--- config.mk ---
export PLATFORM = ihp-sg13g2
export DESIGN_NAME = reg_writeback_flat
export DESIGN_NICKNAME = d
export VERILOG_FILES = /design/src/rtl/reg_writeback_if.sv /design/src/rtl/reg_writeback.sv /design/src/flat_wrapper.sv
export SDC_FILE = /design/constraint.sdc
export NUM_CORES = 1
export LEC_CHECK = 0
export ABC_AREA = 1
export CORE_UTILIZATION = 43
export CTS_CLUSTER_DIAMETER = 60
export DETAILED_ROUTE_END_ITERATION = 10
export DONT_BUFFER_PORTS = 1
export PLACE_DENSITY = 0.71
export SYNTH_ARGS = -nofsm -noshare
export SYNTH_HDL_FRONTEND = slang
export SYNTH_SLANG_ARGS = --single-unit
export TNS_END_PERCENT = 50
--- constraint.sdc ---
create_clock -name clk -period 1.4 [get_ports clk]
set_input_delay 0.14 -clock clk [delete_from_list [all_inputs] [get_ports clk]]
set_output_delay 0.14 -clock clk [all_outputs]
set_load 0.1 [all_outputs]
--- src/rtl/reg_writeback_if.sv ---
// Bundle of the execute-result handshake, register-file write port and forwarding lookup.
interface reg_writeback_if #(
    parameter int DEPTH  = 4,
    parameter int DATA_W = 32,
    parameter int ADDR_W = 5
);
    localparam int CNT_W = $clog2(DEPTH) + 1;

    logic              in_valid;
    logic              in_ready;
    logic [ADDR_W-1:0] in_reg;
    logic [DATA_W-1:0] in_data;
    logic              stall;
    logic              RegWrite;
    logic [ADDR_W-1:0] writeReg;
    logic [DATA_W-1:0] writeData;
    logic [ADDR_W-1:0] fwd_reg;
    logic              fwd_hit;
    logic [DATA_W-1:0] fwd_data;
    logic [CNT_W-1:0]  count;

    modport slave (
        input  in_valid, in_reg, in_data, stall, fwd_reg,
        output in_ready, RegWrite, writeReg, writeData, fwd_hit, fwd_data, count
    );

    modport master (
        output in_valid, in_reg, in_data, stall, fwd_reg,
        input  in_ready, RegWrite, writeReg, writeData, fwd_hit, fwd_data, count
    );
endinterface

--- src/rtl/reg_writeback.sv ---
// Writeback FIFO feeding the register-file write port, with youngest-wins
// combinational forwarding over queued entries and the output stage.
module reg_writeback #(
    parameter int DEPTH  = 4,
    parameter int DATA_W = 32,
    parameter int ADDR_W = 5
) (
    input  logic            clk,
    input  logic            rst_n,
    reg_writeback_if.slave  bus
);
    localparam int PTR_W = $clog2(DEPTH);
    localparam int CNT_W = PTR_W + 1;
    localparam logic [CNT_W-1:0] DEPTH_C = CNT_W'(DEPTH);
    localparam logic [CNT_W-1:0] CNT_ONE = CNT_W'(1);
    localparam logic [PTR_W-1:0] PTR_ONE = PTR_W'(1);

    logic [ADDR_W-1:0] reg_mem_q  [DEPTH];
    logic [DATA_W-1:0] data_mem_q [DEPTH];
    logic [PTR_W-1:0]  wr_ptr_q, wr_ptr_d;
    logic [PTR_W-1:0]  rd_ptr_q, rd_ptr_d;
    logic [CNT_W-1:0]  count_q, count_d;
    logic              regwrite_q, regwrite_d;
    logic [ADDR_W-1:0] wreg_q, wreg_d;
    logic [DATA_W-1:0] wdata_q, wdata_d;

    logic              ready_s, push_s, store_s, pop_s;
    logic              fwd_hit_s, match_s;
    logic [DATA_W-1:0] fwd_data_s;
    logic [PTR_W-1:0]  idx_s;

    // Register 0 completes the handshake but is never stored.
    assign ready_s = (count_q < DEPTH_C);
    assign push_s  = bus.in_valid && ready_s;
    assign store_s = push_s && (bus.in_reg != {ADDR_W{1'b0}});
    assign pop_s   = (count_q != {CNT_W{1'b0}}) && !bus.stall;

    // Next-state for pointers, occupancy and the write-port output stage.
    always_comb begin
        wr_ptr_d   = wr_ptr_q;
        rd_ptr_d   = rd_ptr_q;
        count_d    = count_q;
        regwrite_d = 1'b0;
        wreg_d     = wreg_q;
        wdata_d    = wdata_q;
        if (store_s) begin
            wr_ptr_d = wr_ptr_q + PTR_ONE;
        end else begin
            wr_ptr_d = wr_ptr_q;
        end
        if (pop_s) begin
            rd_ptr_d   = rd_ptr_q + PTR_ONE;
            regwrite_d = 1'b1;
            wreg_d     = reg_mem_q[rd_ptr_q];
            wdata_d    = data_mem_q[rd_ptr_q];
        end else begin
            rd_ptr_d   = rd_ptr_q;
            regwrite_d = 1'b0;
        end
        case ({store_s, pop_s})
            2'b10:   count_d = count_q + CNT_ONE;
            2'b01:   count_d = count_q - CNT_ONE;
            default: count_d = count_q;
        endcase
    end

    // Entry storage; only non-zero destinations are written.
    always_ff @(posedge clk or negedge rst_n) begin
        if (!rst_n) begin
            for (int i = 0; i < DEPTH; i++) begin
                reg_mem_q[i]  <= {ADDR_W{1'b0}};
                data_mem_q[i] <= {DATA_W{1'b0}};
            end
        end else if (store_s) begin
            reg_mem_q[wr_ptr_q]  <= bus.in_reg;
            data_mem_q[wr_ptr_q] <= bus.in_data;
        end else begin
            reg_mem_q[wr_ptr_q]  <= reg_mem_q[wr_ptr_q];
            data_mem_q[wr_ptr_q] <= data_mem_q[wr_ptr_q];
        end
    end

    // Control state and registered write port.
    always_ff @(posedge clk or negedge rst_n) begin
        if (!rst_n) begin
            wr_ptr_q   <= {PTR_W{1'b0}};
            rd_ptr_q   <= {PTR_W{1'b0}};
            count_q    <= {CNT_W{1'b0}};
            regwrite_q <= 1'b0;
            wreg_q     <= {ADDR_W{1'b0}};
            wdata_q    <= {DATA_W{1'b0}};
        end else begin
            wr_ptr_q   <= wr_ptr_d;
            rd_ptr_q   <= rd_ptr_d;
            count_q    <= count_d;
            regwrite_q <= regwrite_d;
            wreg_q     <= wreg_d;
            wdata_q    <= wdata_d;
        end
    end

    // Forwarding: output stage is oldest, then FIFO entries oldest to newest, so later matches win.
    always_comb begin
        fwd_hit_s  = 1'b0;
        fwd_data_s = {DATA_W{1'b0}};
        idx_s      = rd_ptr_q;
        match_s    = 1'b0;
        if (regwrite_q && (wreg_q == bus.fwd_reg)) begin
            fwd_hit_s  = 1'b1;
            fwd_data_s = wdata_q;
        end else begin
            fwd_hit_s  = 1'b0;
            fwd_data_s = {DATA_W{1'b0}};
        end
        for (int i = 0; i < DEPTH; i++) begin
            idx_s   = rd_ptr_q + PTR_W'(i);
            match_s = (CNT_W'(i) < count_q) && (reg_mem_q[idx_s] == bus.fwd_reg);
            if (match_s) begin
                fwd_hit_s  = 1'b1;
                fwd_data_s = data_mem_q[idx_s];
            end else begin
                fwd_hit_s  = fwd_hit_s;
                fwd_data_s = fwd_data_s;
            end
        end
        if (bus.fwd_reg == {ADDR_W{1'b0}}) begin
            fwd_hit_s  = 1'b0;
            fwd_data_s = {DATA_W{1'b0}};
        end else begin
            fwd_hit_s  = fwd_hit_s;
            fwd_data_s = fwd_data_s;
        end
    end

    assign bus.in_ready  = ready_s;
    assign bus.RegWrite  = regwrite_q;
    assign bus.writeReg  = wreg_q;
    assign bus.writeData = wdata_q;
    assign bus.fwd_hit   = fwd_hit_s;
    assign bus.fwd_data  = fwd_data_s;
    assign bus.count     = count_q;
endmodule

--- src/flat_wrapper.sv ---
// flat-port wrapper written by rule: the top's interface ports become plain ports
module reg_writeback_flat 
#(
    parameter int DEPTH  = 4,
    parameter int DATA_W = 32,
    parameter int ADDR_W = 5
)
  (clk, rst_n, bus_in_valid, bus_in_reg, bus_in_data, bus_stall, bus_fwd_reg, bus_in_ready, bus_RegWrite, bus_writeReg, bus_writeData, bus_fwd_hit, bus_fwd_data, bus_count);
  reg_writeback_if #(.DEPTH(DEPTH), .DATA_W(DATA_W), .ADDR_W(ADDR_W)) bus_i ();
  input  logic clk;
  input  logic rst_n;
  input wire logic [$bits(bus_i.in_valid)-1:0] bus_in_valid;
  input wire logic [$bits(bus_i.in_reg)-1:0] bus_in_reg;
  input wire logic [$bits(bus_i.in_data)-1:0] bus_in_data;
  input wire logic [$bits(bus_i.stall)-1:0] bus_stall;
  input wire logic [$bits(bus_i.fwd_reg)-1:0] bus_fwd_reg;
  output wire logic [$bits(bus_i.in_ready)-1:0] bus_in_ready;
  output wire logic [$bits(bus_i.RegWrite)-1:0] bus_RegWrite;
  output wire logic [$bits(bus_i.writeReg)-1:0] bus_writeReg;
  output wire logic [$bits(bus_i.writeData)-1:0] bus_writeData;
  output wire logic [$bits(bus_i.fwd_hit)-1:0] bus_fwd_hit;
  output wire logic [$bits(bus_i.fwd_data)-1:0] bus_fwd_data;
  output wire logic [$bits(bus_i.count)-1:0] bus_count;
  assign bus_i.in_valid = bus_in_valid;
  assign bus_i.in_reg = bus_in_reg;
  assign bus_i.in_data = bus_in_data;
  assign bus_i.stall = bus_stall;
  assign bus_i.fwd_reg = bus_fwd_reg;
  assign bus_in_ready = bus_i.in_ready;
  assign bus_RegWrite = bus_i.RegWrite;
  assign bus_writeReg = bus_i.writeReg;
  assign bus_writeData = bus_i.writeData;
  assign bus_fwd_hit = bus_i.fwd_hit;
  assign bus_fwd_data = bus_i.fwd_data;
  assign bus_count = bus_i.count;
  reg_writeback #(.DEPTH(DEPTH), .DATA_W(DATA_W), .ADDR_W(ADDR_W)) u_core (.clk(clk), .rst_n(rst_n), .bus(bus_i));
endmodule
# After elaboration in Yosys (flattened, before gate mapping)
# Index checks and enable logic that the tools add are counted.
dict set report totals {
  reg_bits 193
  in_bits 46
  output_inout_bits 75
  wordCells 111
}
dict set report classes {
  bitwise_logic 5
  n_mux 54
  reduce_logical 14
  n_eq_ne 7
  addsub 6
  magnitude_cmp 11
}
# cell n
set ops {}
lappend ops {{2-to-1 mux 32 bit} 17}
lappend ops {{binary-select mux 32 bit (select 2 bit)} 5}
lappend ops {{bitwise mux 128 bit} 2}
lappend ops {{2-to-1 mux 128 bit} 1}
lappend ops {{demux 32 bit (select 2 bit)} 1}
lappend ops {{2-to-1 mux 5 bit} 11}
lappend ops {{binary-select mux 5 bit (select 2 bit)} 5}
lappend ops {{bitwise mux 20 bit} 2}
lappend ops {{equality test 5 bit} 5}
lappend ops {{2-to-1 mux 20 bit} 1}
lappend ops {{greater-or-equal comparator 3 bit (second input constant)} 5}
lappend ops {{NOT 2 -> 3 bit} 5}
lappend ops {{demux 5 bit (select 2 bit)} 1}
lappend ops {{logical AND 1 bit} 9}
lappend ops {{2-to-1 mux 1 bit} 7}
lappend ops {{< comparator 1 x 3 -> 1 bit (first input constant)} 2}
lappend ops {{< comparator 2 x 3 -> 1 bit (first input constant)} 2}
lappend ops {{one-hot mux 3 bit (2 select lines)} 1}
lappend ops {{logical NOT 5 bit} 1}
lappend ops {{nonzero test 5 bit} 1}
lappend ops {{adder 2 x 1 -> 2 bit (second input constant)} 2}
lappend ops {{adder 2 bit (second input constant)} 2}
lappend ops {{adder 3 x 1 -> 3 bit (second input constant)} 1}
lappend ops {{< comparator 3 x 1 -> 1 bit (second input constant)} 1}
lappend ops {{7 further kinds} 7}

# Depth between registers and ports, before layout
# Gate-level depths: netlist (run 1).
dict set report logic_depth {
  ltp_word 11
  depth_mapped 17
  mapped_depth_nobuf 13
}

# Least setup slack after synthesis (run 1)
# Ideal clock, no wire load.
dict set report synth_path {
  kind {reg-to-output}
  start {reg u_core.count_q[2], in the netlist u_core.bus.count[2]}
  end {out bus_fwd_hit}
  path_stages_with_launch 14
  path_slack_ns -0.689
  required_ns 1.260
  arrival_ns 1.949
  path_buffers 4
  path_cell_list {dfrbpq_1 -> buf_1 -> nor2_1 -> inv_1 -> nor2_1 -> inv_1 -> nand2_1 -> nor2_2 -> buf_4 -> nand2_2 -> buf_8 -> buf_8 -> and2_1 -> a21oi_1}
}
dict set report synth_via {
  elab_chain_len 7
  elab_cells_between_ends 13
  classes_between {order compare: 4; mux: 5; reduce/logical: 4}
}
# item line
set synth_lines {}
lappend synth_lines {{start: declaration} reg_writeback.sv:22} ;# logic [CNT_W-1:0] count_q, count_d;
lappend synth_lines {{start signal: assignment} reg_writeback.sv:88} ;# count_q <= {CNT_W{1'b0}};
lappend synth_lines {{start signal: assignment} reg_writeback.sv:95} ;# count_q <= count_d;
lappend synth_lines {{< comparator 1 x 3 -> 1 bit} reg_writeback.sv:117} ;# match_s = (CNT_W'(i) < count_q) && (reg_mem_q[idx_s] == bus.fwd_reg);
lappend synth_lines {{logical AND 1 bit} reg_writeback.sv:117}
lappend synth_lines {{2-to-1 mux 1 bit (3 in series)} reg_writeback.sv:118} ;# if (match_s) begin
lappend synth_lines {{2-to-1 mux 1 bit *} reg_writeback.sv:118}
lappend synth_lines {{2-to-1 mux 1 bit *} reg_writeback.sv:126} ;# if (bus.fwd_reg == {ADDR_W{1'b0}}) begin
lappend synth_lines {{end: declaration} flat_wrapper.sv:21} ;# output wire logic [$bits(bus_i.fwd_hit)-1:0] bus_fwd_hit;
# Mark *: on every way between the ends. The rest lies on a longest branch, timed or not.

# Final worst setup path (run 1)
dict set report layout_path {
  start {reg u_core.rd_ptr_q[0]}
  end {out bus_fwd_data[0]}
}
dict set report layout_via {
  elab_chain_len 11
  elab_cells_between_ends 44
  classes_between {add/sub: 3; eq/ne: 4; mux: 29; bitwise: 4; reduce/logical: 4}
}
# item line
set layout_lines {}
lappend layout_lines {{start: declaration} reg_writeback.sv:21} ;# logic [PTR_W-1:0] rd_ptr_q, rd_ptr_d;
lappend layout_lines {{start signal: assignment} reg_writeback.sv:87} ;# rd_ptr_q <= {PTR_W{1'b0}};
lappend layout_lines {{start signal: assignment} reg_writeback.sv:94} ;# rd_ptr_q <= rd_ptr_d;
lappend layout_lines {{adder 2 x 1 -> 2 bit or NOT 2 -> 3 bit (tied branches)} {reg_writeback.sv:116, reg_writeback.sv:117, reg_writeback.sv:120}}
lappend layout_lines {{NOT 2 -> 3 bit (implied by the code) or binary-select mux 5 bit (select 2 bit) (tied branches)} {reg_writeback.sv:117, reg_writeback.sv:120}}
lappend layout_lines {{binary-select mux 5 bit (select 2 bit) or 2-to-1 mux 5 bit (tied branches)} reg_writeback.sv:117}
lappend layout_lines {{2-to-1 mux 5 bit (implied by the code)} reg_writeback.sv:117}
lappend layout_lines {{2-to-1 mux 5 bit (implied by the code) or equality test 5 bit (tied branches)} reg_writeback.sv:117}
lappend layout_lines {{equality test 5 bit or logical AND 1 bit (tied branches)} reg_writeback.sv:117}
lappend layout_lines {{logical AND 1 bit or 2-to-1 mux 32 bit (tied branches)} {reg_writeback.sv:117, reg_writeback.sv:118}}
lappend layout_lines {{2-to-1 mux 32 bit (2 in series)} reg_writeback.sv:118}
lappend layout_lines {{2-to-1 mux 32 bit *} reg_writeback.sv:118}
lappend layout_lines {{2-to-1 mux 32 bit *} reg_writeback.sv:126}
lappend layout_lines {{end: declaration} flat_wrapper.sv:22} ;# output wire logic [$bits(bus_i.fwd_data)-1:0] bus_fwd_data;
# Mark *: on every way between the ends. The rest lies on a longest branch, timed or not. The select of a mux whose other input is x is not followed.

==> flow_metrics.env, run 1 <==
export IMPL_status="finished with violations"
export IMPL_violations="negative hold slack, max-fanout violations, negative setup slack"
export IMPL_first_pass_iters=4
export IMPL_antenna_found_initial=0
export IMPL_layout_commonest_cell="buf_1"
export IMPL_numPortBuffers=0
export IMPL_drv_fanout=1
export IMPL_cpMostUsedCell="nand2_2"
export IMPL_vias=16060
export IMPL_netlist_instances=2077
export IMPL_clk_latency_ps=380
export IMPL_wl_metal2_um=31000
export IMPL_die_h_um=284.0
export IMPL_diodes=0
export IMPL_grt_pass1_vias=15600
export IMPL_vias_per_cell=6.221
export IMPL_rsz0062_at_grt="true"
export IMPL_dp_slack_ps=-667.6
export IMPL_final_cells=2581
export IMPL_layout_drive_gt1_share_pct=17.24
export IMPL_die_width_um=284.0
export IMPL_fin_area_um2=34180
export IMPL_start_kind="flop"
export IMPL_crit_path_top_delay_cell="dfrbpq_2"
export IMPL_final_hold_violation_count=45
export IMPL_h_tree_depth=5
export IMPL_syn_to_final_growth_pct=28.19
export IMPL_wl_per_cell_um=25.97
export IMPL_route_metal3_wl_um=32500
export IMPL_cp_end_kind="output pin"
export IMPL_post_route_min_period_ps=2303
export IMPL_regArea_um2=9464
export IMPL_synth_top_area_share_pct=35.46
export IMPL_yosys_top_cells_area="dfrbpq_1 35%, o21ai_1 10%, a21oi_1 7.8%"
export IMPL_worstPathCellList="buf_8 -> buf_16 -> buf_16 -> nand2_2 -> nand3_1 -> nand2_1 -> buf_1 -> nand2_2 -> nand2_2 -> nand2_2 -> nor2_2 -> nand2_2 -> buf_2 -> buf_4 -> nand2_1 -> nand3_1 -> nand2_1 -> a21oi_2 -> buf_8"
export IMPL_syn_area_per_cell_um2=12.84
export IMPL_cts_buffer_depth=3
export IMPL_dieArea_um2=80670
export IMPL_hpwl_um=51800
export IMPL_clk_pin_slew_ps=30
export IMPL_multi_input_area_um2=14520
export IMPL_ant_nets=0
export IMPL_finalSetupViolations=34
export IMPL_wl_um=67040
export IMPL_max_freq_mhz=434.2
export IMPL_layout_common_cells="430 x buf_1, 293 x o21ai_1, 263 x nor2_1, 208 x nand2_1, 208 x a21oi_1"
export IMPL_fin_crit_sh_pct=164.5
export IMPL_slew_headroom_pct=82.22
export IMPL_whs_ps=-71.37
export IMPL_rows=65
export IMPL_ys_types=32
export IMPL_synth_nets=2123
export IMPL_tightest_slew_ps=445.8
export IMPL_dpl_cell_area_um2=30800
export IMPL_overflow=0
export IMPL_cp_arrival_ps=2160
export IMPL_yosys_area_top_type="dfrbpq_1"
export IMPL_cts_tree="built"
export IMPL_drt_iter0_markers=1139
export IMPL_cts_sinks=193
export IMPL_drv_slew=0
export IMPL_core_um2=61090
export IMPL_grt_usage_pct=10.55
export IMPL_crit_type="reg2out"
export IMPL_cpPeakStageDelay_ps=210
export IMPL_io_pin_count=121
export IMPL_wl_metal4_um=3533
export IMPL_initial_utilization_pct=43.65
export IMPL_layout_nets=2627
export IMPL_drc=0
export IMPL_syn_area_um2=26660
export IMPL_min_path_type="in2async"
export IMPL_place_congestion=0.5008
export IMPL_worstPathRequired_ps=1260
export IMPL_tapCellCount=0
export IMPL_skew_ps=5.917
export IMPL_root_buffer="buf_8"
export IMPL_cp_max_fo=8
export IMPL_grt_max_degree=155
export IMPL_numCtsBuffers=49
export IMPL_fin_ws_ps=-902.9
export IMPL_fillCellCount=3349
export IMPL_ys_ff_latch=193
export IMPL_ys_warn_count=1
export IMPL_drv_cap=0
export IMPL_tns_ps=-28570
export IMPL_yosysSeqAreaShare_pct=35.46
export IMPL_dp_cells=2460
export IMPL_grt_pass1_wl_um=101500
-- layout make-up --
| type | instances | share of cell area [%] |
|---|---|---|
| Multi-Input combinational cell | 1577 | 42.49 |
| Sequential cell | 193 | 27.69 |
| Timing Repair Buffer | 676 | 24.02 |
| Clock buffer | 50 | 4.422 |
| Inverter | 84 | 1.359 |
| Clock inverter | 1 | 0.01592 |
-- flip-flops by register name, summed over array words and instances (netlist names) --
name                  count
u_core.rd_ptr_q           2
u_core.wr_ptr_q           2
u_core.reg_mem_q         20
u_core.data_mem_q       128
u_core.bus.count          3
u_core.bus.writeReg       5
u_core.bus.RegWrite       1
u_core.bus.writeData     32
-- timing repair --
action | 4_1_cts | 5_1_grt
setup buffers | 27 | 15
setup endpoints to repair | 70 | 166
pin swaps | 35 | 50
resized for setup | 62 | 120
endpoints found under the hold margin | 73 | 6
hold buffers | 23 | 5
-- cell usage after synthesis --
| library cell | number |
|---|---|
| buf_16 | 8 |
| a21oi_1 | 228 |
| xor2_1 | 2 |
| and2_1 | 3 |
| nand4_1 | 1 |
| buf_4 | 15 |
| nor3_1 | 3 |
| nand2b_1 | 175 |
| a22oi_1 | 76 |
| buf_1 | 118 |
| a21o_1 | 5 |
| nand2_2 | 34 |
| nand3_1 | 136 |
| a21oi_2 | 31 |
| nor3_2 | 30 |
| nor2b_1 | 6 |
| buf_2 | 59 |
| buf_8 | 23 |
| nor2_2 | 5 |
| mux2_1 | 15 |
| nor2_1 | 269 |
| nand3b_1 | 1 |
| nor2b_2 | 1 |
| inv_4 | 1 |
| nor4_1 | 1 |
| o21ai_1 | 293 |
| xnor2_1 | 15 |
| inv_2 | 1 |
| a221oi_1 | 1 |
| inv_1 | 82 |
| dfrbpq_1 | 193 |
| nand2_1 | 246 |
-- critical path: cells and delay by family (launching register included) --
kind	cells	cell delay (ps)
buf+inv	7	660
compound gates	1	80
simple gates	11	830
flops	1	210
-- routing by layer --
| layer | up-vias | global-route usage, % | part of all wire [%] |
|---|---|---|---|
| Metal1 | 8096 | - | - |
| Metal2 | 7333 | 23.26 | 46 |
| Metal3 | 623 | 18.78 | 48 |
| Metal4 | 4 | 0.5427 | 5.3 |
| Metal5 | - | 0 | 0.010 |
-- through the flow --
step / hold slack [ps] / utilization, %
after floorplan: 237.0 / -
after global placement: 260.4 / 50.37
after detailed placement: 275.0 / 50.41
after CTS: 0.1679 / 54.47
after global routing: 1.627 / 55.95
final: -71.37 / 55.95
-- path summary, 6_finish.rpt --
check | to | start | cells after the start | slack (ps)
max in group asynchronous | u_core.bus.writeReg[3] | rst_n | 3 | 600
setup / recovery | bus_fwd_data[0] | u_core.rd_ptr_q[0] | 19 | -900
min in group clk | u_core.data_mem_q[40] | bus_in_data[8] | 2 | 20
hold / removal | u_core.data_mem_q[91] | rst_n | 0 | -70
setup reg to reg | u_core.bus.writeReg[4] | u_core.rd_ptr_q[0] | 25 | -710
hold reg to reg | u_core.bus.writeData[19] | u_core.bus.writeData[19] | 2 | 310
-- cells by family (layout without fill, tap and decap cells) --
logic type	after synthesis	count (layout)	synth area share (%)
AND/OR/NAND/NOR	911	911	28.62
AO/OA/AOI/OAI	634	634	22.80
buffers and inverters	307	811	11.17
flip-flops	193	193	35.46
XOR/XNOR	17	17	0.9255
multiplexers	15	15	1.021
Power of run 1 is left out: the tool's default activity adds up to more than one toggle a clock period on the data nets, which glitch-free logic cannot reach.
==> run 2, diff against run 1 <==
Settings changed: RECOVER_POWER set to 100.
==> run 2 against run 1 <==
Effect of this change: the flow still finishes with violations (negative hold slack, max-fanout violations, negative setup slack); flip-flop and latch count unchanged; largest cell class unchanged; core utilization fell by 0.092 points; setup slack improved by 5.1 ps; highest routed layer unchanged; hold slack barely moved; count of clock-buffer cells in the layout stayed put; non-clock buffer count did not move; critical path type unchanged.
==> flow_metrics.env, run 2 (synthesis results as in run 1) <==
export IMPL_wl_metal2_um=30680
export IMPL_fin_crit_sh_pct=164.1
export IMPL_tapCellCount=0
export IMPL_fin_area_um2=34130
export IMPL_root_buffer="buf_8"
export IMPL_status="finished with violations"
export IMPL_whs_ps=-71.53
export IMPL_final_hold_violation_count=47
export IMPL_grt_pass1_wl_um=101500
export IMPL_tightest_slew_ps=446.1
export IMPL_layout_commonest_cell="buf_1"
export IMPL_initial_utilization_pct=43.65
export IMPL_route_metal3_wl_um=32460
export IMPL_cp_max_fo=8
export IMPL_wl_per_cell_um=25.95
export IMPL_cp_arrival_ps=2160
export IMPL_drc=0
export IMPL_drt_iter0_markers=1147
export IMPL_first_pass_iters=4
export IMPL_cp_top_family="simple AND/OR/NAND/NOR gates"
export IMPL_drv_fanout=1
export IMPL_ant_nets=0
export IMPL_min_path_type="in2async"
export IMPL_cpMostUsedCell="nand2_2"
export IMPL_die_h_um=284.0
export IMPL_antenna_found_initial=0
export IMPL_reg2reg_slack_ps=-710
export IMPL_cpPeakStageDelay_ps=210
export IMPL_regMostFlops="u_core.data_mem_q"
export IMPL_fillCellCount=3354
export IMPL_post_route_min_period_ps=2298
export IMPL_cts_sinks=193
export IMPL_grt_pass1_vias=15600
export IMPL_rsz0062_at_grt="true"
export IMPL_vias=16090
export IMPL_grt_usage_pct=10.55
export IMPL_worstPathRequired_ps=1260
export IMPL_numPortBuffers=0
export IMPL_drv_cap=0
export IMPL_drv_slew=0
export IMPL_io_pin_count=121
export IMPL_cts_buffer_depth=3
export IMPL_dpl_cell_area_um2=30800
export IMPL_diodes=0
export IMPL_overflow=0
export IMPL_syn_to_final_growth_pct=27.98
export IMPL_place_congestion=0.5008
export IMPL_fin_ws_ps=-897.8
export IMPL_cp_end_kind="output pin"
export IMPL_finalSetupViolations=128
export IMPL_skew_ps=5.723
export IMPL_hpwl_um=51800
export IMPL_multi_input_area_um2=14510
export IMPL_wl_metal4_um=3815
export IMPL_numCtsBuffers=49
export IMPL_core_um2=61090
export IMPL_cp_num_buf_inv=7
export IMPL_regArea_um2=9457
export IMPL_dieArea_um2=80670
export IMPL_largest_register_ffs=128
export IMPL_vias_per_cell=6.235
export IMPL_max_freq_mhz=435.2
export IMPL_layout_nets=2627
export IMPL_violations="negative hold slack, max-fanout violations, negative setup slack"
export IMPL_slew_headroom_pct=82.21
export IMPL_crit_path_top_delay_cell="dfrbpq_2"
export IMPL_clk_pin_slew_ps=30
export IMPL_rows=65
export IMPL_h_tree_depth=5
export IMPL_start_kind="flop"
export IMPL_wl_um=66990
export IMPL_crit_type="reg2out"
export IMPL_clk_latency_ps=380
export IMPL_die_width_um=284.0
export IMPL_worstPathCellList="buf_8 -> buf_16 -> buf_16 -> nand2_2 -> nand3_1 -> nand2_1 -> buf_1 -> nand2_2 -> nand2_2 -> nand2_2 -> nor2_2 -> nand2_2 -> buf_2 -> buf_4 -> nand2_1 -> nand3_1 -> nand2_1 -> a21oi_2 -> buf_8"
export IMPL_layout_drive_gt1_share_pct=16.70
export IMPL_cts_tree="built"
export IMPL_layout_common_cells="437 x buf_1, 293 x o21ai_1, 263 x nor2_1, 210 x nand2_1, 208 x a21oi_1"
export IMPL_grt_max_degree=155
## run 2: cell types whose count changed in the layout (fill, tap and decap cells not counted)
| cell | previous run | this run |
|---|---|---|
| nor2b_1 | 3 | 4 |
| buf_1 | 430 | 437 |
| buf_2 | 81 | 77 |
| buf_4 | 17 | 15 |
| dfrbpq_1 | 188 | 192 |
| nand2_2 | 72 | 70 |
| nor2b_2 | 4 | 3 |
| buf_8 | 117 | 116 |
| nand2_1 | 208 | 210 |
| dfrbpq_2 | 5 | 1 |
## run 2: per-stage QoR
step                      setup slack, ps  instances  setup TNS (ps)  util (%)  hold slack, ps
after global routing                -1066       2581          -55240     55.86           1.627
after floorplan                    -321.9       2077          -10590         -           237.0
after CTS                          -806.9       2560          -26580     54.47          0.1679
final                              -897.8       2581          -30940     55.86          -71.53
after global placement             -455.2       2457          -14050     50.37           260.4
after detailed placement           -667.6       2460          -22950     50.41           275.0
## run 2: what timing repair did
item | in CTS | in global routing
setup endpoints to repair | 70 | 166
endpoints found under the hold margin | 73 | 6
setup buffers | 27 | 15
gates resized for setup | 62 | 120
pin swaps | 35 | 50
hold buffers | 23 | 5
## run 2: worst register-to-register path: stages, from the launching register on
cell and delay [ps]:
dfrbpq_2 210, buf_8 100, buf_16 80, buf_16 70, nand2_2 40, nand3_1 130, nand2_1 80, buf_1 80
buf_1 70, buf_1 60, buf_1 60, buf_1 70, buf_2 80, buf_8 70, buf_2 70, buf_2 70
buf_2 70, buf_1 60, buf_2 70, buf_1 60, buf_1 60, buf_1 70, buf_2 80, buf_1 70
buf_2 80, a21oi_2 50
## run 2: path summary, 6_finish.rpt
check	from	to	cells past startpoint
max in group asynchronous	rst_n	u_core.bus.writeReg[3]	3
worst min register to register	u_core.bus.writeData[19]	u_core.bus.writeData[19]	2
worst max-delay path	u_core.rd_ptr_q[0]	bus_fwd_data[0]	19
min in group clk	bus_in_data[5]	u_core.data_mem_q[5]	2
worst max register to register	u_core.rd_ptr_q[0]	u_core.bus.writeReg[4]	25
worst min-delay path	rst_n	u_core.data_mem_q[91]	0
## run 2: cell type report
type	instances	share of cell area, %
flip-flops and latches	193	27.71
repair buffers	676	23.95
clock inverters	1	0.01595
inverters	84	1.361
clock buffers	50	4.429
multi-input cells	1577	42.53
## run 2: metal layers
| metal | vias to the layer above | track usage, % | share of wire (%) |
|---|---|---|---|
| Metal4 | 2 | 0.5427 | 5.7 |
| Metal1 | 8097 | - | - |
| Metal5 | - | 0 | 0.042 |
| Metal3 | 654 | 18.78 | 48 |
| Metal2 | 7340 | 23.26 | 46 |
Power of run 2 is left out for the same reason.
